===== config.mk =====
export PLATFORM = ihp-sg13g2
export DESIGN_NAME = membus_master_flat
export DESIGN_NICKNAME = d
export VERILOG_FILES = /design/src/rtl/membus_master_if.sv /design/src/rtl/membus_master.sv /design/src/flat_wrapper.sv
export SDC_FILE = /design/constraint.sdc
export NUM_CORES = 1
export LEC_CHECK = 0
export BUFFER_PORTS_ARGS = -buffer_cell sg13g2_buf_2
export CORE_ASPECT_RATIO = 0.6
export CORE_MARGIN = 20
export CORE_UTILIZATION = 55
export CTS_CLUSTER_SIZE = 7
export DETAILED_ROUTE_END_ITERATION = 6
export GPL_TIMING_DRIVEN = 0
export HOLD_SLACK_MARGIN = 0.15
export PLACE_DENSITY = 0.95
export SYNTH_ARGS = -nofsm -noshare
export SYNTH_HDL_FRONTEND = slang
export SYNTH_SLANG_ARGS = --single-unit

===== constraint.sdc =====
create_clock -name clk -period 4.6 [get_ports clk]
set_clock_uncertainty 0.2 [all_clocks]
set_input_delay 1.15 -clock clk [delete_from_list [all_inputs] [get_ports clk]]
set_output_delay 1.15 -clock clk [all_outputs]
set_load 0.05 [all_outputs]

===== src/rtl/membus_master_if.sv =====
`default_nettype none
// ============================================================================
// Module      : membus_master_if
// Description : Bundle for the membus master. Carries the client request
//               side (req/rdata/done) and the membus core-memory side
//               (rq_cyc/rd_rq/wr_rq/ma/sel/mb_out/wr_rs, addr_ack/rd_rs/mb_in).
// Revision    : 1.0 - initial release
// ----------------------------------------------------------------------------
// Modports
//   master : view of membus_master (drives busy/rdata/done and membus outputs)
//   slave  : view of the client plus core memory (drives req and membus inputs)
// Bit numbering follows the host machine: bit 0 is the word MSB.
// ============================================================================
interface membus_master_if;
  // client request side
  logic         req;
  logic         req_rd;
  logic         req_wr;
  logic [18:35] req_addr;
  logic         req_fmc_en;
  logic [0:35]  wdata;
  logic         wdata_stb;
  logic         busy;
  logic [0:35]  rdata;
  logic         rd_done;
  logic         done;
  logic         nxm;
  // membus side
  logic         membus_rq_cyc;
  logic         membus_rd_rq;
  logic         membus_wr_rq;
  logic [21:35] membus_ma;
  logic [18:21] membus_sel;
  logic         membus_fmc_select;
  logic [0:35]  membus_mb_out;
  logic         membus_wr_rs;
  logic         membus_addr_ack;
  logic         membus_rd_rs;
  logic [0:35]  membus_mb_in;

  modport master (
    input  req, req_rd, req_wr, req_addr, req_fmc_en, wdata, wdata_stb,
    output busy, rdata, rd_done, done, nxm,
    output membus_rq_cyc, membus_rd_rq, membus_wr_rq, membus_ma, membus_sel,
    output membus_fmc_select, membus_mb_out, membus_wr_rs,
    input  membus_addr_ack, membus_rd_rs, membus_mb_in
  );

  modport slave (
    output req, req_rd, req_wr, req_addr, req_fmc_en, wdata, wdata_stb,
    input  busy, rdata, rd_done, done, nxm,
    input  membus_rq_cyc, membus_rd_rq, membus_wr_rq, membus_ma, membus_sel,
    input  membus_fmc_select, membus_mb_out, membus_wr_rs,
    output membus_addr_ack, membus_rd_rs, membus_mb_in
  );
endinterface
`default_nettype wire


===== src/rtl/membus_master.sv =====
`default_nettype none
// ============================================================================
// Module      : membus_master
// Description : Processor-side initiator for the membus core-memory protocol.
//               Turns a read / write / read-modify-write request into the
//               rq_cyc / rd_rq / wr_rq / ma / sel sequence, collects read data
//               until rd_rs, drives write data then wr_rs, and flags
//               non-existent memory when addr_ack or rd_rs never arrives.
// Revision    : 1.0 - initial release
// ----------------------------------------------------------------------------
// Ports
//   clk    in  system clock
//   reset  in  asynchronous active-high reset; abandons any cycle in flight
//   bus    membus_master_if.master - client request and membus signals
// Parameters
//   NXM_CYC   cycles to wait for addr_ack before flagging NXM
//   DATA_CYC  cycles write data is driven on membus_mb_out
//   RS_CYC    cycles to wait for rd_rs before flagging NXM
// ============================================================================
module membus_master #(
  parameter int NXM_CYC  = 1000,
  parameter int DATA_CYC = 2,
  parameter int RS_CYC   = 4000
) (
  input  logic            clk,
  input  logic            reset,
  membus_master_if.master bus
);

  localparam int c_max_ab  = (NXM_CYC > RS_CYC) ? NXM_CYC : RS_CYC;
  localparam int c_max_cyc = (c_max_ab > DATA_CYC) ? c_max_ab : DATA_CYC;
  localparam int c_tw      = $clog2(c_max_cyc + 1);

  localparam logic [c_tw-1:0] c_nxm_last  = c_tw'(NXM_CYC - 1);
  localparam logic [c_tw-1:0] c_rs_last   = c_tw'(RS_CYC - 1);
  localparam logic [c_tw-1:0] c_data_last = c_tw'(DATA_CYC - 1);
  localparam logic [c_tw-1:0] c_one       = c_tw'(1);

  typedef enum logic [2:0] {
    S_IDLE     = 3'd0,
    S_RQ       = 3'd1,
    S_RD_WAIT  = 3'd2,
    S_RMW_WAIT = 3'd3,
    S_WR_DATA  = 3'd4,
    S_WR_GAP   = 3'd5,
    S_WR_RS    = 3'd6,
    S_DONE     = 3'd7
  } state_t;

  state_t          r_state;
  state_t          w_state_nxt;
  logic [c_tw-1:0] r_timer;
  logic [c_tw-1:0] w_timer_nxt;
  logic            w_set_nxm;

  logic [18:35]    r_addr;
  logic            r_rd;
  logic            r_wr;
  logic            r_fmc_sel;
  logic [0:35]     r_wdata;
  logic [0:35]     r_rdata;
  logic            r_nxm;

  logic            w_accept;
  logic            w_in_rq;
  logic            w_stb_take;

  // A request with neither mode bit set is not a cycle and is dropped.
  assign w_accept   = (r_state == S_IDLE) && bus.req && (bus.req_rd || bus.req_wr);
  assign w_in_rq    = (r_state == S_RQ);
  assign w_stb_take = (r_state == S_RMW_WAIT) && bus.wdata_stb;

  // --------------------------------------------------------------------------
  // State and cycle timer
  // --------------------------------------------------------------------------
  always_ff @(posedge clk or posedge reset) begin
    if (reset) begin
      r_state <= S_IDLE;
      r_timer <= '0;
    end else begin
      r_state <= w_state_nxt;
      r_timer <= w_timer_nxt;
    end
  end

  // The single timer is reused by RQ, RD_WAIT and WR_DATA; every transition
  // into one of those states clears it so each starts counting from zero.
  always_comb begin
    w_state_nxt = r_state;
    w_timer_nxt = r_timer;
    w_set_nxm   = 1'b0;
    case (r_state)
      S_IDLE: begin
        if (w_accept) begin
          w_state_nxt = S_RQ;
          w_timer_nxt = '0;
        end
      end
      S_RQ: begin
        // Ack is tested first so an ack on the final timeout cycle wins.
        if (bus.membus_addr_ack) begin
          w_state_nxt = r_rd ? S_RD_WAIT : S_WR_DATA;
          w_timer_nxt = '0;
        end else if (r_timer == c_nxm_last) begin
          w_state_nxt = S_DONE;
          w_timer_nxt = '0;
          w_set_nxm   = 1'b1;
        end else begin
          w_timer_nxt = r_timer + c_one;
        end
      end
      S_RD_WAIT: begin
        if (bus.membus_rd_rs) begin
          w_state_nxt = r_wr ? S_RMW_WAIT : S_DONE;
          w_timer_nxt = '0;
        end else if (r_timer == c_rs_last) begin
          w_state_nxt = S_DONE;
          w_timer_nxt = '0;
          w_set_nxm   = 1'b1;
        end else begin
          w_timer_nxt = r_timer + c_one;
        end
      end
      S_RMW_WAIT: begin
        if (bus.wdata_stb) begin
          w_state_nxt = S_WR_DATA;
          w_timer_nxt = '0;
        end
      end
      S_WR_DATA: begin
        if (r_timer == c_data_last) begin
          w_state_nxt = S_WR_GAP;
          w_timer_nxt = '0;
        end else begin
          w_timer_nxt = r_timer + c_one;
        end
      end
      S_WR_GAP: w_state_nxt = S_WR_RS;
      S_WR_RS:  w_state_nxt = S_DONE;
      S_DONE:   w_state_nxt = S_IDLE;
      default:  w_state_nxt = S_IDLE;
    endcase
  end

  // --------------------------------------------------------------------------
  // Request, write data and read data registers
  // --------------------------------------------------------------------------
  always_ff @(posedge clk or posedge reset) begin
    if (reset) begin
      r_addr    <= '0;
      r_rd      <= 1'b0;
      r_wr      <= 1'b0;
      r_fmc_sel <= 1'b0;
      r_wdata   <= '0;
      r_rdata   <= '0;
      r_nxm     <= 1'b0;
    end else begin
      if (w_accept) begin
        r_addr    <= bus.req_addr;
        r_rd      <= bus.req_rd;
        r_wr      <= bus.req_wr;
        // Fast memory covers word addresses 0..017 only.
        r_fmc_sel <= bus.req_fmc_en && (bus.req_addr[18:31] == '0);
        r_rdata   <= '0;
        r_nxm     <= 1'b0;
        // RMW write data arrives later on wdata_stb, not with the request.
        if (bus.req_wr && !bus.req_rd) begin
          r_wdata <= bus.wdata;
        end
      end
      if (w_stb_take) begin
        r_wdata <= bus.wdata;
      end
      // mb_in is a pulsed OR-bus: accumulate every cycle, including the
      // rd_rs cycle, since data bits may land on different cycles.
      if (r_state == S_RD_WAIT) begin
        r_rdata <= r_rdata | bus.membus_mb_in;
      end
      if (w_set_nxm) begin
        r_nxm <= 1'b1;
      end
    end
  end

  // --------------------------------------------------------------------------
  // Outputs decoded from state so an asynchronous reset drops them at once
  // --------------------------------------------------------------------------
  assign bus.busy              = (r_state != S_IDLE) && (r_state != S_DONE);
  assign bus.rdata             = r_rdata;
  assign bus.rd_done           = (r_state == S_RD_WAIT) && bus.membus_rd_rs;
  assign bus.done              = (r_state == S_DONE);
  assign bus.nxm               = (r_state == S_DONE) && r_nxm;

  assign bus.membus_rq_cyc     = w_in_rq;
  assign bus.membus_rd_rq      = w_in_rq && r_rd;
  assign bus.membus_wr_rq      = w_in_rq && r_wr;
  assign bus.membus_ma         = w_in_rq ? r_addr[21:35] : '0;
  assign bus.membus_sel        = w_in_rq ? r_addr[18:21] : '0;
  assign bus.membus_fmc_select = w_in_rq && r_fmc_sel;
  // The one-cycle zero after the data phase (WR_GAP) gives the core a
  // falling edge on |mb_in before wr_rs.
  assign bus.membus_mb_out     = (r_state == S_WR_DATA) ? r_wdata : '0;
  assign bus.membus_wr_rs      = (r_state == S_WR_RS);

endmodule
`default_nettype wire


===== src/flat_wrapper.sv =====
// flat-port wrapper written by rule: the top's interface ports become plain ports
module membus_master_flat 
#(
  parameter int NXM_CYC  = 1000,
  parameter int DATA_CYC = 2,
  parameter int RS_CYC   = 4000
)
  (clk, reset, bus_req, bus_req_rd, bus_req_wr, bus_req_addr, bus_req_fmc_en, bus_wdata, bus_wdata_stb, bus_busy, bus_rdata, bus_rd_done, bus_done, bus_nxm, bus_membus_rq_cyc, bus_membus_rd_rq, bus_membus_wr_rq, bus_membus_ma, bus_membus_sel, bus_membus_fmc_select, bus_membus_mb_out, bus_membus_wr_rs, bus_membus_addr_ack, bus_membus_rd_rs, bus_membus_mb_in);
  membus_master_if bus_i ();
  input  logic clk;
  input  logic reset;
  input wire logic [$bits(bus_i.req)-1:0] bus_req;
  input wire logic [$bits(bus_i.req_rd)-1:0] bus_req_rd;
  input wire logic [$bits(bus_i.req_wr)-1:0] bus_req_wr;
  input wire logic [$bits(bus_i.req_addr)-1:0] bus_req_addr;
  input wire logic [$bits(bus_i.req_fmc_en)-1:0] bus_req_fmc_en;
  input wire logic [$bits(bus_i.wdata)-1:0] bus_wdata;
  input wire logic [$bits(bus_i.wdata_stb)-1:0] bus_wdata_stb;
  output wire logic [$bits(bus_i.busy)-1:0] bus_busy;
  output wire logic [$bits(bus_i.rdata)-1:0] bus_rdata;
  output wire logic [$bits(bus_i.rd_done)-1:0] bus_rd_done;
  output wire logic [$bits(bus_i.done)-1:0] bus_done;
  output wire logic [$bits(bus_i.nxm)-1:0] bus_nxm;
  output wire logic [$bits(bus_i.membus_rq_cyc)-1:0] bus_membus_rq_cyc;
  output wire logic [$bits(bus_i.membus_rd_rq)-1:0] bus_membus_rd_rq;
  output wire logic [$bits(bus_i.membus_wr_rq)-1:0] bus_membus_wr_rq;
  output wire logic [$bits(bus_i.membus_ma)-1:0] bus_membus_ma;
  output wire logic [$bits(bus_i.membus_sel)-1:0] bus_membus_sel;
  output wire logic [$bits(bus_i.membus_fmc_select)-1:0] bus_membus_fmc_select;
  output wire logic [$bits(bus_i.membus_mb_out)-1:0] bus_membus_mb_out;
  output wire logic [$bits(bus_i.membus_wr_rs)-1:0] bus_membus_wr_rs;
  input wire logic [$bits(bus_i.membus_addr_ack)-1:0] bus_membus_addr_ack;
  input wire logic [$bits(bus_i.membus_rd_rs)-1:0] bus_membus_rd_rs;
  input wire logic [$bits(bus_i.membus_mb_in)-1:0] bus_membus_mb_in;
  assign bus_i.req = bus_req;
  assign bus_i.req_rd = bus_req_rd;
  assign bus_i.req_wr = bus_req_wr;
  assign bus_i.req_addr = bus_req_addr;
  assign bus_i.req_fmc_en = bus_req_fmc_en;
  assign bus_i.wdata = bus_wdata;
  assign bus_i.wdata_stb = bus_wdata_stb;
  assign bus_busy = bus_i.busy;
  assign bus_rdata = bus_i.rdata;
  assign bus_rd_done = bus_i.rd_done;
  assign bus_done = bus_i.done;
  assign bus_nxm = bus_i.nxm;
  assign bus_membus_rq_cyc = bus_i.membus_rq_cyc;
  assign bus_membus_rd_rq = bus_i.membus_rd_rq;
  assign bus_membus_wr_rq = bus_i.membus_wr_rq;
  assign bus_membus_ma = bus_i.membus_ma;
  assign bus_membus_sel = bus_i.membus_sel;
  assign bus_membus_fmc_select = bus_i.membus_fmc_select;
  assign bus_membus_mb_out = bus_i.membus_mb_out;
  assign bus_membus_wr_rs = bus_i.membus_wr_rs;
  assign bus_i.membus_addr_ack = bus_membus_addr_ack;
  assign bus_i.membus_rd_rs = bus_membus_rd_rs;
  assign bus_i.membus_mb_in = bus_membus_mb_in;
  membus_master #(.NXM_CYC(NXM_CYC), .DATA_CYC(DATA_CYC), .RS_CYC(RS_CYC)) u_core (.clk(clk), .reset(reset), .bus(bus_i));
endmodule

===== ihp-sg13g2_excerpts/config.mk =====
# Excerpt of ihp-sg13g2/config.mk
# The design's config.mk overrides what is set with ?=.
export DONT_USE_CELLS += \
sg13g2_lgcp_1 \
sg13g2_sighold \
sg13g2_slgcp_1 \
sg13g2_dfrbp_2
export IO_PLACER_V ?= Metal2
export IO_PLACER_H ?= Metal3
export CORE_MARGIN ?= 17.5
export PLACE_DENSITY ?= 0.65
export MIN_ROUTING_LAYER    ?= Metal2
export MAX_ROUTING_LAYER    ?= Metal5

===== ihp-sg13g2_excerpts/tech.lef =====
# Excerpt of ihp-sg13g2/lef/sg13g2_tech.lef
LAYER Metal1
  TYPE ROUTING ;
  DIRECTION HORIZONTAL ;
  PITCH 0.42 ;
  WIDTH 0.16 ;
END Metal1
LAYER Metal2
  TYPE ROUTING ;
  DIRECTION VERTICAL ;
  PITCH 0.48 ;
  WIDTH 0.20 ;
END Metal2
LAYER Metal3
  TYPE ROUTING ;
  DIRECTION HORIZONTAL ;
  PITCH 0.42 ;
  WIDTH 0.20 ;
END Metal3
LAYER Metal4
  TYPE ROUTING ;
  DIRECTION VERTICAL ;
  PITCH 0.48 ;
  WIDTH 0.20 ;
END Metal4
LAYER Metal5
  TYPE ROUTING ;
  DIRECTION HORIZONTAL ;
  PITCH 0.42 ;
  WIDTH 0.20 ;
END Metal5
# Excerpt of ihp-sg13g2/lef/sg13g2_stdcell.lef
SITE CoreSite
  CLASS CORE ;
  SIZE 0.48 BY 3.78 ;
END CoreSite

===== ihp-sg13g2_excerpts/setRC.tcl =====
# Excerpt of ihp-sg13g2/setRC.tcl
# Resistance in kohm and capacitance in pF, per um of wire. Final timing uses extracted values instead.
set_layer_rc -layer Metal2 -resistance 2.53519E-03 -capacitance 1.69121E-04
set_layer_rc -layer Metal3 -resistance 1.54329E-03 -capacitance 1.82832E-04
set_layer_rc -layer Metal4 -resistance 6.31424E-04 -capacitance 1.66454E-04
set_layer_rc -layer Metal5 -resistance 6.84051E-04 -capacitance 8.57431E-05
set_wire_rc -signal -resistance 2.07259E-03 -capacitance 1.73072E-04
set_wire_rc -clock -resistance 2.48603E-03 -capacitance 1.44812E-04

===== ihp-sg13g2_excerpts/cells.lib =====
/* Excerpt of the cell library that the flow read, with its values unchanged. Cells: for some kinds
   of gate, the type with the most total area after synthesis (run 1). Some cells of the worst setup
   path after layout (run 1) are included. Delay tables are given for some arcs of that path, cut to
   the rows and columns near its slews and loads. The other tables are samples, cut to their first
   index points. Everything else is left out. */
/* ihp-sg13g2/lib/sg13g2_stdcell_typ_1p20V_25C.lib */
library (sg13g2_stdcell_typ_1p20V_25C) {
  delay_model : table_lookup;
  capacitive_load_unit (1,pf);
  leakage_power_unit : "1pW";
  time_unit : "1ns";
  voltage_unit : "1V";
  nom_temperature : 25;
  nom_voltage : 1.2;
  operating_conditions (sg13g2_stdcell_typ_1p20V_25C) {
    process : 1;
    temperature : 25;
    voltage : 1.2;
  }
  lu_table_template (TIMING_DELAY_7x7ds1) {
    variable_1 : input_net_transition;
    variable_2 : total_output_net_capacitance;
  }
  power_lut_template (passive_POWER_7x1ds1) {
    variable_1 : input_transition_time;
  }
  cell (sg13g2_and2_1) {
    area : 9.072;
    cell_leakage_power : 137.61;
    pin (X) {
      direction : "output";
      function : "(A*B)";
      max_capacitance : 0.3;
      timing () {
        related_pin : "B";
        timing_sense : positive_unate;
        timing_type : combinational;
        cell_rise (TIMING_DELAY_7x7ds1) {
          index_1 ("0.174, 0.3294");
          index_2 ("0.001, 0.0234");
          values ( \
            "0.12286, 0.19369", \
            "0.153264, 0.226618" \
          );
        }
      }
    }
    pin (A) {
      direction : "input";
      capacitance : 0.00254256;
    }
    pin (B) {
      direction : "input";
      capacitance : 0.00253612;
    }
  }
  cell (sg13g2_buf_1) {
    area : 7.2576;
    pin (X) {
      direction : "output";
      function : "A";
      max_capacitance : 0.3;
      timing () {
        related_pin : "A";
        timing_sense : positive_unate;
        timing_type : combinational;
        cell_rise (TIMING_DELAY_7x7ds1) {
          index_1 ("0.0186, 0.0966");
          index_2 ("0.0234, 0.039, 0.0648");
          values ( \
            "0.115315, 0.158891, 0.230819", \
            "0.149228, 0.192875, 0.26469" \
          );
        }
      }
    }
    pin (A) {
      direction : "input";
      capacitance : 0.00226339;
    }
  }
  cell (sg13g2_buf_2) {
    area : 9.072;
    pin (X) {
      direction : "output";
      function : "A";
      max_capacitance : 0.6;
      timing () {
        related_pin : "A";
        timing_sense : positive_unate;
        timing_type : combinational;
        cell_rise (TIMING_DELAY_7x7ds1) {
          index_1 ("0.0186, 0.0966, 0.174, 0.3294, 0.6408");
          index_2 ("0.001, 0.0468, 0.078");
          values ( \
            "0.0560683, 0.126202, 0.169967", \
            "0.0935084, 0.164723, 0.20844", \
            "0.117733, 0.190429, 0.234213", \
            "0.152792, 0.229717, 0.272788", \
            "0.200937, 0.287749, 0.330368" \
          );
        }
      }
    }
    pin (A) {
      direction : "input";
      capacitance : 0.00261926;
    }
  }
  cell (sg13g2_buf_8) {
    area : 23.5872;
    pin (X) {
      direction : "output";
      function : "A";
      max_capacitance : 2.4;
      timing () {
        related_pin : "A";
        timing_sense : positive_unate;
        timing_type : combinational;
        cell_rise (TIMING_DELAY_7x7ds1) {
          index_1 ("0.0966, 0.174, 0.3294");
          index_2 ("0.001, 0.1872");
          values ( \
            "0.0936785, 0.167695", \
            "0.118276, 0.194256", \
            "0.153844, 0.234287" \
          );
        }
      }
    }
    pin (A) {
      direction : "input";
      capacitance : 0.00856578;
    }
  }
  cell (sg13g2_dfrbpq_1) {
    area : 48.9888;
    cell_leakage_power : 510.516;
    pin (Q) {
      direction : "output";
      function : "IQ";
      max_capacitance : 0.3;
      timing () {
        related_pin : "CLK";
        timing_sense : non_unate;
        timing_type : rising_edge;
        cell_rise (TIMING_DELAY_7x7ds1) {
          index_1 ("0.0186, 0.0966");
          index_2 ("0.001, 0.0234, 0.039, 0.0648");
          values ( \
            "0.156312, 0.221556, 0.264872, 0.336742", \
            "0.193883, 0.259702, 0.303134, 0.374646" \
          );
        }
      }
    }
    pin (CLK) {
      direction : "input";
      capacitance : 0.00276968;
      internal_power () {
        rise_power (passive_POWER_7x1ds1) {
          index_1 ("0.0186, 0.0966, 0.174");
          values ( \
            "0.0110468, 0.0106605, 0.0106869" \
          );
        }
      }
    }
    pin (D) {
      direction : "input";
      capacitance : 0.00141962;
    }
    pin (RESET_B) {
      direction : "input";
      capacitance : 0.00508666;
    }
    ff (IQ,IQN) {
      clear : "RESET_B'";
      clocked_on : "CLK";
      next_state : "D";
    }
  }
  cell (sg13g2_mux2_1) {
    area : 18.144;
    cell_leakage_power : 246.339;
    pin (X) {
      direction : "output";
      function : "(!S*A0)+(S*A1)";
      max_capacitance : 0.3;
    }
    pin (A0) {
      direction : "input";
      capacitance : 0.00278055;
    }
    pin (A1) {
      direction : "input";
      capacitance : 0.00288461;
    }
    pin (S) {
      direction : "input";
      capacitance : 0.00505031;
    }
  }
  cell (sg13g2_nor2b_1) {
    area : 9.072;
    pin (Y) {
      direction : "output";
      function : "!(A+!B_N)";
      max_capacitance : 0.3;
      timing () {
        related_pin : "B_N";
        timing_sense : positive_unate;
        timing_type : combinational;
        cell_rise (TIMING_DELAY_7x7ds1) {
          index_1 ("0.0966, 0.174, 0.3294");
          index_2 ("0.001, 0.0234, 0.039");
          values ( \
            "0.105429, 0.236985, 0.327056", \
            "0.126989, 0.258726, 0.348764", \
            "0.15766, 0.290193, 0.380441" \
          );
        }
      }
    }
    pin (A) {
      direction : "input";
      capacitance : 0.00292348;
    }
    pin (B_N) {
      direction : "input";
      capacitance : 0.00226593;
    }
  }
}

Word-level counts from Yosys, hierarchy flattened:

Cells that the tools add are included.

* bits in registers: 109
* input bits: 99
* output and inout port bits: 100
* logic and storage cells: 84

* add/sub/neg operators: 1
* equality and inequality tests: 16
* muxes and demuxes: 33
* bitwise logic cells: 1
* reductions and logical operators: 24

Operator list (number)
* $mux W36: 6
* $mux W12: 7
* $pmux W12 S5: 1
* $or A36 B36 Y36: 1
* $mux W3: 9
* $pmux W3 S8: 1
* $mux W15: 1
* $logic_not A14 Y1: 1
* $add A12 B1 Y12 const B: 1
* $eq A12 B1 Y1 const B: 1
* $eq A12 B10 Y1 const B: 1
* $eq A12 B12 Y1 const B: 1
* $eq A3 B3 Y1 const B: 4
* $logic_and A1 B1 Y1: 11
* $reduce_bool A2 Y1: 4
* $eq A3 B2 Y1 const B: 2
* $mux W1: 6
* $ne A3 B3 Y1 const B: 2
* $reduce_and A5 Y1: 1
* $reduce_bool A5 Y1: 1
* $mux W4: 1
* $ne A2 B1 Y1 const B: 2
* $eq A3 B1 Y1 const B: 1
* $logic_not A3 Y1: 1
* other kinds (8): 8

Logic depth before layout (Yosys ltp):

Gate-level depths: netlist (run 1).

* word-level depth: 5
* mapped depth: 9
* gate-level depth less buffers: 5

Worst setup path before layout (run 1):

Ideal clock, no wire load.

* kind: input -> output
* start point: input bus_membus_rd_rs
* end point: output bus_rd_done
* data arrival time: 1.351 ns
* required time: 3.250 ns
* setup slack: 1.899 ns
* stages on the path: 1
* path buffers: 0
* path through: and2_1

* word-level cells in the longest chain between the ends: 1

Ends and longest elaborated chain
* from (decl): RTL line flat_wrapper.sv:33 `input wire logic [$bits(bus_i.membus_rd_rs)-1:0] bus_membus_rd_rs;`
* $logic_and A1 B1 Y1: RTL line membus_master.sv:190 `assign bus.rd_done = (r_state == S_RD_WAIT) && bus.membus_rd_rs;`
* to (decl): RTL line flat_wrapper.sv:21 `output wire logic [$bits(bus_i.rd_done)-1:0] bus_rd_done;`

No other way between the ends.

Worst setup path in the final report (run 1):

* start point: register u_core.r_state[1]
* end point: output bus_rd_done

* word-level cells in the longest chain between the ends: 2

Ends and longest elaborated chain
* from (decl): RTL line membus_master.sv:50 `state_t r_state;`
* from (signal assigned): RTL line membus_master.sv:81 `r_state <= w_state_nxt;`
* $eq A3 B2 Y1: RTL line membus_master.sv:190
* $logic_and A1 B1 Y1: RTL line membus_master.sv:190

No other way between the ends.

Use of the excerpt's cells after synthesis (run 1):

Instances and area
* dfrbpq_1: number 109, total area 5339.8 sq um
* mux2_1: number 54, total area 979.8 sq um
* and2_1: number 68, total area 616.9 sq um
* buf_2: number 11, total area 99.8 sq um
* buf_1: number 9, total area 65.3 sq um
* buf_8: number 2, total area 47.2 sq um
* nor2b_1: number 3, total area 27.2 sq um
* types not in the excerpt (25): number 205, total area 2010.7 sq um
* all cells: number 461, total area 9186.6 sq um

Worst setup path after layout (run 1), arc by arc:

With extracted wires. A load is pins plus wire; the timer also models wire resistance, so a delay can differ from the table's value at that load.

* kind: register -> output
* launch clock arrival: 0.2946 ns

Arc by arc
* dfrbpq_1: pins CLK -> Q, edges rise -> rise, wire delay to the input 0.0000 ns, input transition 0.0300 ns, fanout 4, load capacitance 0.0309 pF, arc delay 0.2478 ns, arrival at the output 0.5424 ns
* buf_8: pins A -> X, edges rise -> rise, wire delay to the input 0.0004 ns, input transition 0.1310 ns, fanout 3, load capacitance 0.0174 pF, arc delay 0.1112 ns, arrival at the output 0.6540 ns
* buf_1: pins A -> X, edges rise -> rise, wire delay to the input 0.0003 ns, input transition 0.0274 ns, fanout 8, load capacitance 0.0423 pF, arc delay 0.1716 ns, arrival at the output 0.8259 ns
* nor2b_1: pins B_N -> Y, edges rise -> rise, wire delay to the input 0.0005 ns, input transition 0.1771 ns, fanout 4, load capacitance 0.0142 pF, arc delay 0.2051 ns, arrival at the output 1.0315 ns
* nor2b_1: pins B_N -> Y, edges rise -> rise, wire delay to the input 0.0000 ns, input transition 0.1443 ns, fanout 1, load capacitance 0.0049 pF, arc delay 0.1416 ns, arrival at the output 1.1731 ns
* buf_2: pins A -> X, edges rise -> rise, wire delay to the input 0.0000 ns, input transition 0.0751 ns, fanout 3, load capacitance 0.0184 pF, arc delay 0.1100 ns, arrival at the output 1.2831 ns
* buf_1: pins A -> X, edges rise -> rise, wire delay to the input 0.0002 ns, input transition 0.0490 ns, fanout 8, load capacitance 0.0416 pF, arc delay 0.1787 ns, arrival at the output 1.4620 ns
* buf_2: pins A -> X, edges rise -> rise, wire delay to the input 0.0004 ns, input transition 0.1745 ns, fanout 3, load capacitance 0.0227 pF, arc delay 0.1520 ns, arrival at the output 1.6144 ns
* buf_1: pins A -> X, edges rise -> rise, wire delay to the input 0.0000 ns, input transition 0.0601 ns, fanout 8, load capacitance 0.0532 pF, arc delay 0.2160 ns, arrival at the output 1.8305 ns
* and2_1: pins B -> X, edges rise -> rise, wire delay to the input 0.0000 ns, input transition 0.2212 ns, fanout 1, load capacitance 0.0037 pF, arc delay 0.1406 ns, arrival at the output 1.9711 ns
* buf_2: pins A -> X, edges rise -> rise, wire delay to the input 0.0000 ns, input transition 0.0335 ns, fanout 1, load capacitance 0.0557 pF, arc delay 0.1450 ns, arrival at the output 2.1162 ns

* data arrival time: 2.1179 ns
* required time: 3.2500 ns
* setup slack: 1.1321 ns

==> impl_metrics.prom, run 1 <==
# TYPE chip_impl_metric gauge
chip_impl_info{name="run_status",value="finished with violations"} 1
chip_impl_info{name="violations",value="max-fanout violations"} 1
chip_impl_metric{name="drt-total-wl",unit="µm"} 27700
chip_impl_metric{name="yosysWarnings",unit=""} 1
chip_impl_info{name="synth_top_cells_by_area",value="sg13g2_dfrbpq_1 58%, sg13g2_mux2_1 11%, sg13g2_and2_1 6.7%, sg13g2_a22oi_1 4.6%, sg13g2_inv_1 2.5%"} 1
chip_impl_metric{name="ys_seq_elements",unit=""} 109
chip_impl_info{name="tritoncts",value="built"} 1
chip_impl_info{name="grt_setup_unrepaired",value="no"} 1
chip_impl_info{name="timing.critical_path.cells",value="buf_8 > buf_1 > nor2b_1 > nor2b_1 > buf_2 > buf_1 > buf_2 > buf_1 > and2_1 > buf_2"} 1
chip_impl_metric{name="dieWidth",unit="µm"} 207
chip_impl_info{name="timing.rr.end",value="u_core.r_wdata[34]"} 1
chip_impl_info{name="timing.critical_path.max_delay_family",value="buffers and inverters"} 1
chip_impl_metric{name="worst-r2r-cell-count",unit=""} 11
chip_impl_metric{name="hpwl",unit="µm"} 18800
chip_impl_metric{name="synth_simple_gate_area_share",unit="%"} 15.7
chip_impl_metric{name="finalSetupTns",unit="ns"} 0
chip_impl_metric{name="cts_buffers",unit=""} 17
chip_impl_metric{name="wl_per_cell",unit="µm"} 34.2
chip_impl_metric{name="synth_top_area_share",unit="%"} 58.1
chip_impl_info{name="setup.worst_path.end_class",value="output pin"} 1
chip_impl_info{name="cp-endpoint",value="bus_rd_done"} 1
chip_impl_metric{name="finalCriticalPeriod",unit="ns"} 3.47
chip_impl_metric{name="crit_required",unit="ns"} 3.25
chip_impl_info{name="min-delay-path-class",value="flop to flop"} 1
chip_impl_metric{name="post-cts-setup-buffers",unit=""} 0
chip_impl_metric{name="fanout_violations",unit=""} 1
chip_impl_info{name="worst_path_max_delay_cell",value="sg13g2_dfrbpq_1"} 1
chip_impl_metric{name="place_congestion",unit=""} 0.606
chip_impl_metric{name="port-buffer-count",unit=""} 198
chip_impl_metric{name="first_pass_iters",unit=""} 5
chip_impl_info{name="worst_setup_path_startpoint",value="u_core.r_state[1]"} 1
chip_impl_metric{name="fp-row-count",unit=""} 25
chip_impl_metric{name="antenna_cells_inserted",unit=""} 0
chip_impl_metric{name="n_fill_cell",unit=""} 475
chip_impl_info{name="critPathLaunchType",value="flop"} 1
chip_impl_metric{name="worstPathBufferInverterCount",unit=""} 7
chip_impl_metric{name="cts-root-to-sink-buffers",unit=""} 2
chip_impl_metric{name="synthCells",unit=""} 461
chip_impl_metric{name="synth.avg_cell_area",unit="µm²"} 19.9
chip_impl_metric{name="critical-path-max-stage-delay",unit="ns"} 0.25
chip_impl_metric{name="netlist_area",unit="mm²"} 0.00919
chip_impl_metric{name="synthToLayoutAreaGrowth",unit="%"} 46.8
chip_impl_info{name="timing_worst_setup_path_type",value="flop to output pin"} 1
chip_impl_metric{name="initial_core_util",unit="%"} 58.4
chip_impl_metric{name="clock_tree.htree_level_count",unit=""} 4
chip_impl_metric{name="max_slew.worst_pin.slew",unit="ns"} 0.400
chip_impl_metric{name="fin_nets",unit=""} 907
chip_impl_metric{name="slew_headroom",unit="%"} 84.0
chip_impl_metric{name="multi_input_comb_area",unit="mm²"} 0.00316
chip_impl_metric{name="number_of_global_route_vias_before_repair",unit=""} 5222
chip_impl_metric{name="grt_start_max_net_pins",unit=""} 17
chip_impl_metric{name="synthMuxAreaShare",unit="%"} 10.7
chip_impl_metric{name="count_of_pins_on_the_block_boundary",unit=""} 199
chip_impl_metric{name="path_max_fanout",unit=""} 8
chip_impl_metric{name="irDropWorstVdd",unit="V"} 0.00418
chip_impl_metric{name="grt_overflow",unit=""} 0
chip_impl_metric{name="post_synth_xor_area_fraction",unit="%"} 0.632
chip_impl_metric{name="final_hold_viol_count",unit=""} 0
chip_impl_metric{name="highest_clock_rate",unit="MHz"} 288
chip_impl_metric{name="insertion_delay_of_the_later_clocked_pin_in_the_worst_skew_pair",unit="ns"} 0.29
chip_impl_metric{name="setup_viol",unit=""} 0
chip_impl_info{name="clockRootBuffer",value="sg13g2_buf_8"} 1
chip_impl_metric{name="grt_antenna_before_repair",unit=""} 0
chip_impl_metric{name="final_layout_size_suffix_gt1_share",unit="%"} 30.0
chip_impl_metric{name="detailedPlace.worstSlack",unit="ns"} 1.50
chip_impl_metric{name="drt_iter0_drc",unit=""} 349
chip_impl_metric{name="antenna_violating_nets_post_route",unit=""} 0
chip_impl_metric{name="crit_arrival",unit="ns"} 2.12
chip_impl_metric{name="clk_transition_reported_paths",unit="ns"} 0.03
chip_impl_metric{name="reg2reg_setup_slack",unit="ns"} 2.22
chip_impl_metric{name="power_density",unit="mW/mm²"} 359
chip_impl_metric{name="die-area",unit="mm²"} 0.0290
chip_impl_metric{name="synth_compound_area_share",unit="%"} 7.43
chip_impl_metric{name="final_critical_path_setup_slack",unit="ns"} 1.13
chip_impl_metric{name="max-cap-violations",unit=""} 0
chip_impl_info{name="main_combinational_cell_family_by_area_after_synthesis",value="simple AND/OR/NAND/NOR gates"} 1
chip_impl_info{name="netlist.top_cell.by_area",value="sg13g2_dfrbpq_1"} 1
chip_impl_metric{name="report.final.slew_viol_count",unit=""} 0
chip_impl_metric{name="finalCritPeriodShare",unit="%"} 75.4
chip_impl_metric{name="placeableCoreArea",unit="mm²"} 0.0157
chip_impl_metric{name="critical_path_depth",unit=""} 10
chip_impl_metric{name="synthesis.nets",unit=""} 560
chip_impl_metric{name="netlist-cell-type-count",unit=""} 32
chip_impl_metric{name="die_height",unit="µm"} 140
chip_impl_metric{name="global_route_wire_length_before_repair",unit="µm"} 40000
chip_impl_metric{name="area.sequential",unit="mm²"} 0.00534
chip_impl_metric{name="final_util",unit="%"} 85.7
chip_impl_metric{name="drc",unit=""} 0
chip_impl_info{name="holdCritStartpoint",value="u_core.r_wdata[10]"} 1
chip_impl_metric{name="global_router_s_overall_resource_usage",unit="%"} 12.5
chip_impl_metric{name="p_leak",unit="nW"} 289
chip_impl_metric{name="cts.sinks",unit=""} 109
chip_impl_info{name="launch_point_of_the_worst_reg_to_reg_path",value="u_core.r_state[2]"} 1
chip_impl_metric{name="seq_area_frac_synth",unit="%"} 58.1
chip_impl_metric{name="tapcell.inserted",unit=""} 0
chip_impl_metric{name="report.power.total",unit="mW"} 4.84
chip_impl_metric{name="dr_total_vias",unit=""} 5053
chip_impl_metric{name="average_vias_per_placed_instance",unit=""} 6.25
-- metal layers --
metal	vias to the layer above	GRT usage, %	part of all wire [%]	wire (µm)
Metal5	-	0	0.029	8
Metal2	2473	30.7	50	13800
Metal4	4	0.481	4.8	1320
Metal1	2352	-	-	-
Metal3	224	20.0	45	12500
-- cell type report --
type	instances	share of cell area [%]
repair buffers	328	26.2
clock inverters	3	0.121
clock buffers	17	5.55
plain buffers	30	3.35
multi-input cells	279	23.4
inverters	43	1.73
flip-flops and latches	109	39.6
-- power by group --
group / total (mW) / switching, mW / internal [mW]
sequential: 2.03 / 0.161 / 1.86
combinational: 2.01 / 1.08 / 0.934
clock: 0.799 / 0.277 / 0.522
total: 4.84 / 1.52 / 3.32
-- what timing repair did --
item,in CTS,in global routing
resized for setup,0,0
endpoints found under the hold margin,88,0
setup endpoints to repair,0,0
hold buffers,88,0
-- Yosys cell counts --
cell and number:
sg13g2_dfrbpq_1 109, sg13g2_and2_1 68, sg13g2_mux2_1 54, sg13g2_inv_1 43
sg13g2_a22oi_1 39, sg13g2_nand2_1 20, sg13g2_nor2_1 18, sg13g2_o21ai_1 15
sg13g2_buf_2 11, sg13g2_a21oi_1 9, sg13g2_buf_1 9, sg13g2_nor3_1 7
sg13g2_nor4_1 7, sg13g2_and3_1 6, sg13g2_nand3_1 5, sg13g2_buf_16 4
sg13g2_buf_4 4, sg13g2_nand4_1 4, sg13g2_and4_1 3, sg13g2_nand2_2 3
sg13g2_nand2b_1 3, sg13g2_nand3b_1 3, sg13g2_nor2b_1 3, sg13g2_xor2_1 3
sg13g2_a221oi_1 2, sg13g2_buf_8 2, sg13g2_nor3_2 2, sg13g2_a21o_1 1
sg13g2_and2_2 1, sg13g2_nor4_2 1, sg13g2_or2_1 1, sg13g2_xnor2_1 1
-- registers in the layout, indices dropped and copies added, names as in the netlist --
name              cells
u_core.r_nxm          1
u_core.r_fmc_sel      1
u_core.r_wr           1
u_core.r_wdata       36
u_core.r_state        3
u_core.bus.rdata     36
u_core.r_rd           1
u_core.r_timer       12
u_core.r_addr        18
-- placed cells by master (no fill, tap or decap) --
| cell | netlist | routed |
|---|---|---|
| sg13g2_buf_1 | 9 | 51 |
| sg13g2_nand2_2 | 3 | 3 |
| sg13g2_nor2_1 | 18 | 18 |
| sg13g2_and4_1 | 3 | 3 |
| sg13g2_nor2b_1 | 3 | 3 |
| sg13g2_nand2_1 | 20 | 20 |
| sg13g2_nand3_1 | 5 | 5 |
| sg13g2_buf_16 | 4 | 20 |
| sg13g2_dlygate4sd3_1 | 0 | 88 |
| sg13g2_nor4_1 | 7 | 7 |
| sg13g2_a221oi_1 | 2 | 2 |
| sg13g2_nor3_2 | 2 | 2 |
| sg13g2_or2_1 | 1 | 1 |
| sg13g2_dfrbpq_1 | 109 | 109 |
| sg13g2_buf_4 | 4 | 4 |
| sg13g2_a21o_1 | 1 | 1 |
| sg13g2_buf_2 | 11 | 209 |
| sg13g2_nand4_1 | 4 | 4 |
| sg13g2_xnor2_1 | 1 | 1 |
| sg13g2_and2_2 | 1 | 1 |
| sg13g2_mux2_1 | 54 | 54 |
| sg13g2_nand3b_1 | 3 | 3 |
| sg13g2_inv_1 | 43 | 46 |
| sg13g2_xor2_1 | 3 | 3 |
| sg13g2_a21oi_1 | 9 | 9 |
| sg13g2_nor4_2 | 1 | 1 |
| sg13g2_and2_1 | 68 | 68 |
| sg13g2_nand2b_1 | 3 | 3 |
| sg13g2_a22oi_1 | 39 | 39 |
| sg13g2_buf_8 | 2 | 3 |
| sg13g2_o21ai_1 | 15 | 15 |
| sg13g2_and3_1 | 6 | 6 |
| sg13g2_nor3_1 | 7 | 7 |
-- per-stage QoR --
stage	hold slack, ns	cells	cell area [µm²]
floorplan	0.0613	461	9190
global placement	0.0733	659	11000
detailed placement	0.100	701	11300
CTS	0.152	809	13500
global route	0.165	809	13500
finish	0.151	809	13500
-- worst min-delay path by stage --
| stage | depth (start not counted) | to | slack [ns] |
|---|---|---|---|
| 6_report | 1 | u_core.r_wdata[10] | 0.15 |
| 5_1_grt | 1 | u_core.r_wdata[10] | 0.16 |
| 4_1_cts | 1 | u_core.r_wdata[28] | 0.15 |
| 3_5_place_dp | 2 | u_core.r_fmc_sel | 0.10 |
| 3_3_place_gp | 2 | u_core.r_fmc_sel | 0.07 |
| 2_1_floorplan | 2 | u_core.r_fmc_sel | 0.06 |
-- kinds of logic (layout without fill, tap and decap cells) --
family | Yosys count | after routing
XOR/XNOR | 4 | 4
buffers and inverters | 73 | 421
multiplexers | 54 | 54
AO/OA/AOI/OAI | 66 | 66
flip-flops | 109 | 109
AND/OR/NAND/NOR | 155 | 155
No activity file was read; power rests on OpenSTA's default activity.
==> inputs of run 2 (changes only) <==
Settings changed: CORE_UTILIZATION 55 to 46, PLACE_DENSITY 0.95 to 0.85.
Clock period 4.6 ns to 2.85 ns, I/O delays scaled along.
==> run 2 against run 1 <==
The flow still finishes with violations (max-fanout violations). Global-route usage down 2.2 points. Worst setup slack worse by 0.99 ns. Non-clock buffer count up 6.
==> impl_metrics.prom, run 2 (same netlist as run 1, synthesis figures left out) <==
# TYPE chip_impl_metric gauge
chip_impl_metric{name="die-area",unit="mm²"} 0.0333
chip_impl_metric{name="highest_clock_rate",unit="MHz"} 369
chip_impl_metric{name="area.sequential",unit="mm²"} 0.00534
chip_impl_metric{name="setup_viol",unit=""} 0
chip_impl_metric{name="antenna_violating_nets_post_route",unit=""} 0
chip_impl_metric{name="p_leak",unit="nW"} 494
chip_impl_metric{name="detailedPlace.worstSlack",unit="ns"} 0.206
chip_impl_info{name="run_status",value="finished with violations"} 1
chip_impl_metric{name="max-cap-violations",unit=""} 0
chip_impl_metric{name="fp-row-count",unit=""} 28
chip_impl_metric{name="cts-root-to-sink-buffers",unit=""} 2
chip_impl_metric{name="dieWidth",unit="µm"} 222
chip_impl_metric{name="dr_total_vias",unit=""} 4725
chip_impl_metric{name="finalCritPeriodShare",unit="%"} 95.1
chip_impl_metric{name="n_fill_cell",unit=""} 817
chip_impl_metric{name="wl_per_cell",unit="µm"} 31.8
chip_impl_metric{name="die_height",unit="µm"} 149
chip_impl_metric{name="final_hold_viol_count",unit=""} 0
chip_impl_info{name="tritoncts",value="built"} 1
chip_impl_metric{name="tapcell.inserted",unit=""} 0
chip_impl_metric{name="slew_headroom",unit="%"} 84.4
chip_impl_metric{name="placeableCoreArea",unit="mm²"} 0.0193
chip_impl_info{name="min-delay-path-class",value="flop to flop"} 1
chip_impl_metric{name="layout.cell_area.non_filler",unit="mm²"} 0.0136
chip_impl_metric{name="finalCriticalPeriod",unit="ns"} 2.71
chip_impl_metric{name="max_slew.worst_pin.slew",unit="ns"} 0.390
chip_impl_metric{name="clock_tree.htree_level_count",unit=""} 4
chip_impl_metric{name="numPlacedInstances",unit=""} 703
chip_impl_metric{name="pwr-share-seq",unit="%"} 41.7
chip_impl_info{name="worst_path_max_delay_cell",value="sg13g2_dfrbpq_1"} 1
chip_impl_metric{name="synthToLayoutAreaGrowth",unit="%"} 47.9
chip_impl_metric{name="worstPathBufferInverterCount",unit=""} 7
chip_impl_metric{name="drc",unit=""} 0
chip_impl_metric{name="global_router_s_overall_resource_usage",unit="%"} 10.2
chip_impl_metric{name="initial_core_util",unit="%"} 47.7
chip_impl_metric{name="place_congestion",unit=""} 0.613
chip_impl_metric{name="postPlaceCellArea",unit="mm²"} 0.0113
chip_impl_metric{name="final_util",unit="%"} 70.6
chip_impl_metric{name="post-cts-setup-buffers",unit=""} 0
chip_impl_metric{name="finalSetupTns",unit="ns"} 0
chip_impl_metric{name="crit_arrival",unit="ns"} 1.80
chip_impl_metric{name="crit_required",unit="ns"} 1.94
chip_impl_metric{name="fin_nets",unit=""} 913
chip_impl_metric{name="count_of_pins_on_the_block_boundary",unit=""} 199
chip_impl_metric{name="report.final.slew_viol_count",unit=""} 0
chip_impl_info{name="clockRootBuffer",value="sg13g2_buf_8"} 1
chip_impl_metric{name="multi_input_comb_area",unit="mm²"} 0.00317
chip_impl_metric{name="clock_power_share",unit="%"} 16.6
chip_impl_metric{name="number_of_global_route_vias_before_repair",unit=""} 5197
chip_impl_metric{name="global_route_wire_length_before_repair",unit="µm"} 38100
chip_impl_metric{name="final_critical_path_setup_slack",unit="ns"} 0.140
chip_impl_info{name="grt_setup_unrepaired",value="no"} 1
chip_impl_metric{name="antenna_cells_inserted",unit=""} 0
chip_impl_info{name="final_common_cell",value="sg13g2_buf_2"} 1
chip_impl_metric{name="port-buffer-count",unit=""} 198
chip_impl_metric{name="switching_share",unit="%"} 30.5
chip_impl_metric{name="switching_power",unit="mW"} 2.37
chip_impl_metric{name="drt_iter0_drc",unit=""} 275
chip_impl_metric{name="final_cells",unit=""} 815
chip_impl_info{name="timing.critical_path.max_delay_family",value="buffers and inverters"} 1
chip_impl_metric{name="path_max_fanout",unit=""} 8
chip_impl_info{name="crit_top_cell",value="sg13g2_buf_2"} 1
chip_impl_metric{name="hpwl",unit="µm"} 18700
chip_impl_metric{name="cts_buffers",unit=""} 17
chip_impl_info{name="violations",value="max-fanout violations"} 1
chip_impl_metric{name="grt_antenna_before_repair",unit=""} 0
chip_impl_metric{name="grt_overflow",unit=""} 0
chip_impl_metric{name="cts.sinks",unit=""} 109
chip_impl_metric{name="final_layout_size_suffix_gt1_share",unit="%"} 30.7
chip_impl_metric{name="fanout_violations",unit=""} 1
chip_impl_metric{name="critical-path-max-stage-delay",unit="ns"} 0.24
chip_impl_metric{name="insertion_delay_of_the_later_clocked_pin_in_the_worst_skew_pair",unit="ns"} 0.30
chip_impl_info{name="timing.critical_path.cells",value="buf_8 > buf_2 > nor2b_2 > nor2b_1 > buf_2 > buf_2 > buf_2 > buf_2 > and2_1 > buf_2"} 1
chip_impl_metric{name="clk_transition_reported_paths",unit="ns"} 0.03
chip_impl_metric{name="power_density",unit="mW/mm²"} 571
chip_impl_metric{name="first_pass_iters",unit=""} 4
chip_impl_metric{name="average_vias_per_placed_instance",unit=""} 5.80
chip_impl_metric{name="comb_power_share",unit="%"} 41.7
chip_impl_metric{name="drt-total-wl",unit="µm"} 25900
chip_impl_info{name="setup.worst_path.end_class",value="output pin"} 1
chip_impl_metric{name="irDropWorstVdd",unit="V"} 0.0127
chip_impl_info{name="timing_worst_setup_path_type",value="flop to output pin"} 1
chip_impl_info{name="critPathLaunchType",value="flop"} 1
chip_impl_metric{name="grt_start_max_net_pins",unit=""} 17
chip_impl_metric{name="p_int",unit="mW"} 5.39
chip_impl_info{name="final_cell_mix",value="214 x sg13g2_buf_2, 109 x sg13g2_dfrbpq_1, 92 x sg13g2_dlygate4sd3_1"} 1
-- run 2: changes by cell type in the layout (fill, tap and decap cells not counted), sizes merged --
cell         previous run  this run
buf                   287       289
dlygate4sd3            88        92
-- run 2: power groups by stage --
stage / combinational, mW / clock (mW) / sequential [mW]
2_1_floorplan: 1.32 / 0 / 3.61
3_3_place_gp: 2.33 / 0 / 3.24
3_5_place_dp: 2.45 / 0 / 3.26
4_1_cts: 3.18 / 1.29 / 3.21
5_1_grt: 3.39 / 1.35 / 3.28
6_report: 3.23 / 1.29 / 3.23
-- run 2: layer usage --
| layer | up-vias | wire [µm] | global-route usage (%) |
|---|---|---|---|
| Metal5 | - | 157 | 0.201 |
| Metal4 | 8 | 570 | 0.149 |
| Metal3 | 126 | 12300 | 17.2 |
| Metal2 | 2226 | 12800 | 24.2 |
| Metal1 | 2365 | - | - |
-- run 2: area by class of cell --
class | count | share of cell area [%]
clock buffers | 17 | 5.52
multi-input cells | 279 | 23.3
flip-flops and latches | 109 | 39.3
repair buffers | 334 | 26.7
inverters | 43 | 1.74
plain buffers | 30 | 3.33
clock inverters | 3 | 0.120
-- run 2: through the flow --
step	power (mW)	hold WS (ns)
6_report	7.76	0.148
5_1_grt	8.03	0.159
4_1_cts	7.68	0.153
3_5_place_dp	5.71	0.107
3_3_place_gp	5.56	0.0764
2_1_floorplan	4.92	0.0613
-- run 2: worst reg2reg max path, stage delays in order (launching register included) --
cell and delay [ns]:
sg13g2_dfrbpq_1 0.20, sg13g2_buf_16 0.09, sg13g2_buf_1 0.15, sg13g2_nor3_2 0.15
sg13g2_and2_2 0.16, sg13g2_nand2_2 0.07, sg13g2_o21ai_1 0.14, sg13g2_buf_8 0.11
sg13g2_buf_1 0.32, sg13g2_buf_16 0.17, sg13g2_buf_1 0.22, sg13g2_mux2_1 0.23
-- run 2: worst paths after layout --
path | from | slack [ns] | cells past startpoint | end
max in group asynchronous | reset | 1.06 | 6 | u_core.r_timer[4]
min in group asynchronous | reset | 0.58 | 3 | u_core.r_timer[9]
min | u_core.bus.rdata[20] | 0.15 | 2 | u_core.bus.rdata[20]
min reg2reg | u_core.bus.rdata[20] | 0.15 | 2 | u_core.bus.rdata[20]
max reg2reg | u_core.r_state[2] | 0.52 | 11 | u_core.r_wdata[31]
max | u_core.r_state[1] | 0.14 | 10 | bus_rd_done
-- run 2: timing repair --
item / in CTS / in global routing
hold buffers: 92 / 0
endpoints found under the hold margin: 91 / 0
gates resized for setup: 2 / 4
setup endpoints to repair: 1 / 17
==> inputs of run 3 (changes only) <==
Settings changed: MAX_ROUTING_LAYER set to Metal4.
==> run 3 against run 2 <==
The run still ends with max-fanout violations unresolved. Sequential power is essentially flat. Cell count grew 0.12%. Critical path depth is the same. Flip-flop and latch count is the same. Maximum frequency fell by 1.1%. Hold slack worse by 0.0017 ns. Sequential share of layout area about the same. Global-route usage is 4.0 points higher.
==> impl_metrics.prom, run 3 (same netlist as run 1, synthesis figures left out) <==
# TYPE chip_impl_metric gauge
chip_impl_metric{name="drt-total-wl",unit="µm"} 25800
chip_impl_metric{name="report.power.total",unit="mW"} 7.76
chip_impl_metric{name="die_height",unit="µm"} 149
chip_impl_metric{name="fin_nets",unit=""} 914
chip_impl_metric{name="slew_headroom",unit="%"} 84.6
chip_impl_info{name="run_status",value="finished with violations"} 1
chip_impl_metric{name="path_max_fanout",unit=""} 8
chip_impl_metric{name="place_congestion",unit=""} 0.771
chip_impl_metric{name="number_of_global_route_vias_before_repair",unit=""} 5222
chip_impl_metric{name="die-area",unit="mm²"} 0.0333
chip_impl_metric{name="final_layout_size_suffix_gt1_share",unit="%"} 30.5
chip_impl_metric{name="global_route_wire_length_before_repair",unit="µm"} 38300
chip_impl_metric{name="insertion_delay_of_the_later_clocked_pin_in_the_worst_skew_pair",unit="ns"} 0.30
chip_impl_metric{name="report.final.slew_viol_count",unit=""} 0
chip_impl_metric{name="drt_iter0_drc",unit=""} 246
chip_impl_info{name="setup.worst_path.end_class",value="output pin"} 1
chip_impl_metric{name="irDropWorstVdd",unit="V"} 0.0127
chip_impl_info{name="timing_worst_setup_path_type",value="flop to output pin"} 1
chip_impl_metric{name="cts-root-to-sink-buffers",unit=""} 2
chip_impl_metric{name="crit_required",unit="ns"} 1.94
chip_impl_metric{name="first_pass_iters",unit=""} 4
chip_impl_metric{name="global_router_s_overall_resource_usage",unit="%"} 14.2
chip_impl_metric{name="cts.sinks",unit=""} 109
chip_impl_info{name="route.top_layer_used",value="Metal4"} 1
chip_impl_info{name="min-delay-path-class",value="flop to flop"} 1
chip_impl_metric{name="finalSetupTns",unit="ns"} 0
chip_impl_info{name="final_cell_mix",value="213 x sg13g2_buf_2, 109 x sg13g2_dfrbpq_1, 92 x sg13g2_dlygate4sd3_1"} 1
chip_impl_metric{name="drc",unit=""} 0
chip_impl_info{name="clockRootBuffer",value="sg13g2_buf_8"} 1
chip_impl_metric{name="setup_viol",unit=""} 0
chip_impl_metric{name="hpwl",unit="µm"} 18700
chip_impl_metric{name="p_leak",unit="nW"} 494
chip_impl_metric{name="grt_start_max_net_pins",unit=""} 17
chip_impl_metric{name="final_hold_viol_count",unit=""} 0
chip_impl_metric{name="antenna_violating_nets_post_route",unit=""} 0
chip_impl_metric{name="count_of_pins_on_the_block_boundary",unit=""} 199
chip_impl_metric{name="placeableCoreArea",unit="mm²"} 0.0193
chip_impl_metric{name="dr_wl_metal3",unit="µm"} 12500
chip_impl_metric{name="metal4_routed_length",unit="µm"} 669
chip_impl_metric{name="fp-row-count",unit=""} 28
chip_impl_metric{name="max_slew.worst_pin.slew",unit="ns"} 0.387
chip_impl_metric{name="power_density",unit="mW/mm²"} 571
chip_impl_metric{name="timing.hold.ws",unit="ns"} 0.146
chip_impl_metric{name="tapcell.inserted",unit=""} 0
chip_impl_metric{name="wl_per_cell",unit="µm"} 31.7
chip_impl_metric{name="grt_overflow",unit=""} 0
chip_impl_metric{name="synthToLayoutAreaGrowth",unit="%"} 47.9
chip_impl_metric{name="finalCritPeriodShare",unit="%"} 96.2
chip_impl_metric{name="highest_clock_rate",unit="MHz"} 365
chip_impl_metric{name="cts_buffers",unit=""} 17
chip_impl_metric{name="clk_transition_reported_paths",unit="ns"} 0.03
chip_impl_metric{name="crit_arrival",unit="ns"} 1.83
chip_impl_metric{name="average_vias_per_placed_instance",unit=""} 5.84
chip_impl_metric{name="finalCriticalPeriod",unit="ns"} 2.74
chip_impl_metric{name="dr_total_vias",unit=""} 4766
chip_impl_info{name="grt_setup_unrepaired",value="no"} 1
chip_impl_metric{name="port-buffer-count",unit=""} 198
chip_impl_info{name="final_common_cell",value="sg13g2_buf_2"} 1
chip_impl_info{name="critPathLaunchType",value="flop"} 1
chip_impl_metric{name="wl_metal2",unit="µm"} 12700
chip_impl_metric{name="initial_core_util",unit="%"} 47.7
chip_impl_metric{name="grt_antenna_before_repair",unit=""} 0
chip_impl_metric{name="max-cap-violations",unit=""} 0
chip_impl_info{name="violations",value="max-fanout violations"} 1
chip_impl_metric{name="fanout_violations",unit=""} 1
chip_impl_metric{name="clock_tree.htree_level_count",unit=""} 4
chip_impl_info{name="tritoncts",value="built"} 1
chip_impl_metric{name="dieWidth",unit="µm"} 222
chip_impl_metric{name="antenna_cells_inserted",unit=""} 0
chip_impl_metric{name="n_fill_cell",unit=""} 814
-- run 3: area by class of cell --
type	instances	area [µm²]	area share [%]
repair buffers	335	3630	26.7
plain buffers	30	452	3.32
clock buffers	17	749	5.51
multi-input cells	279	3170	23.3
clock inverters	3	16.3	0.120
inverters	43	236	1.74
flip-flops and latches	109	5340	39.3
-- run 3: metal layers --
layer | GRT usage [%] | vias to the layer above
Metal5 | - | -
Metal4 | 0.190 | 0
Metal3 | 17.3 | 127
Metal2 | 24.2 | 2275
Metal1 | - | 2364
-- run 3: through the flow --
step           util [%]  worst slack, ns  area (µm²)  cells
5_1_grt            70.6          0.00676       13600    816
4_1_cts            70.5           0.0126       13600    815
3_3_place_gp       57.1            0.362       11000    659
3_5_place_dp       58.7            0.206       11300    703
6_report           70.6            0.109       13600    816
2_1_floorplan         -            0.726        9190    461
-- run 3: repair_timing --
| item | 4_1_cts | 5_1_grt |
|---|---|---|
| resized for setup | 2 | 3 |
| setup buffers | 0 | 1 |
| hold buffers | 92 | 0 |
| endpoints found under the hold margin | 91 | 0 |
| endpoints found under the setup margin | 1 | 17 |
-- run 3: worst paths after layout --
kind	startpoint	endpoint	slack, ns	depth (start not counted)
setup / recovery	u_core.r_state[1]	bus_rd_done	0.11	10
hold / removal	u_core.bus.rdata[20]	u_core.bus.rdata[20]	0.15	2
setup reg to reg	u_core.r_state[2]	u_core.r_wdata[31]	0.52	11
hold reg to reg	u_core.bus.rdata[20]	u_core.bus.rdata[20]	0.15	2
max in group asynchronous	reset	u_core.r_timer[3]	1.06	6
min in group asynchronous	reset	u_core.r_timer[9]	0.58	3
-- run 3: where the power goes --
group / switching, mW / internal, mW
registers: 0.228 / 3.01
logic: 1.70 / 1.54
clock network: 0.443 / 0.843
-- run 3: critical path: stages (launching register included) --
cell,delay [ns]
sg13g2_dfrbpq_1,0.24
sg13g2_buf_8,0.10
sg13g2_buf_1,0.16
sg13g2_nor2b_2,0.16
sg13g2_nor2b_1,0.11
sg13g2_buf_2,0.10
sg13g2_buf_2,0.14
sg13g2_buf_2,0.12
sg13g2_buf_2,0.13
sg13g2_and2_1,0.11
sg13g2_buf_2,0.15
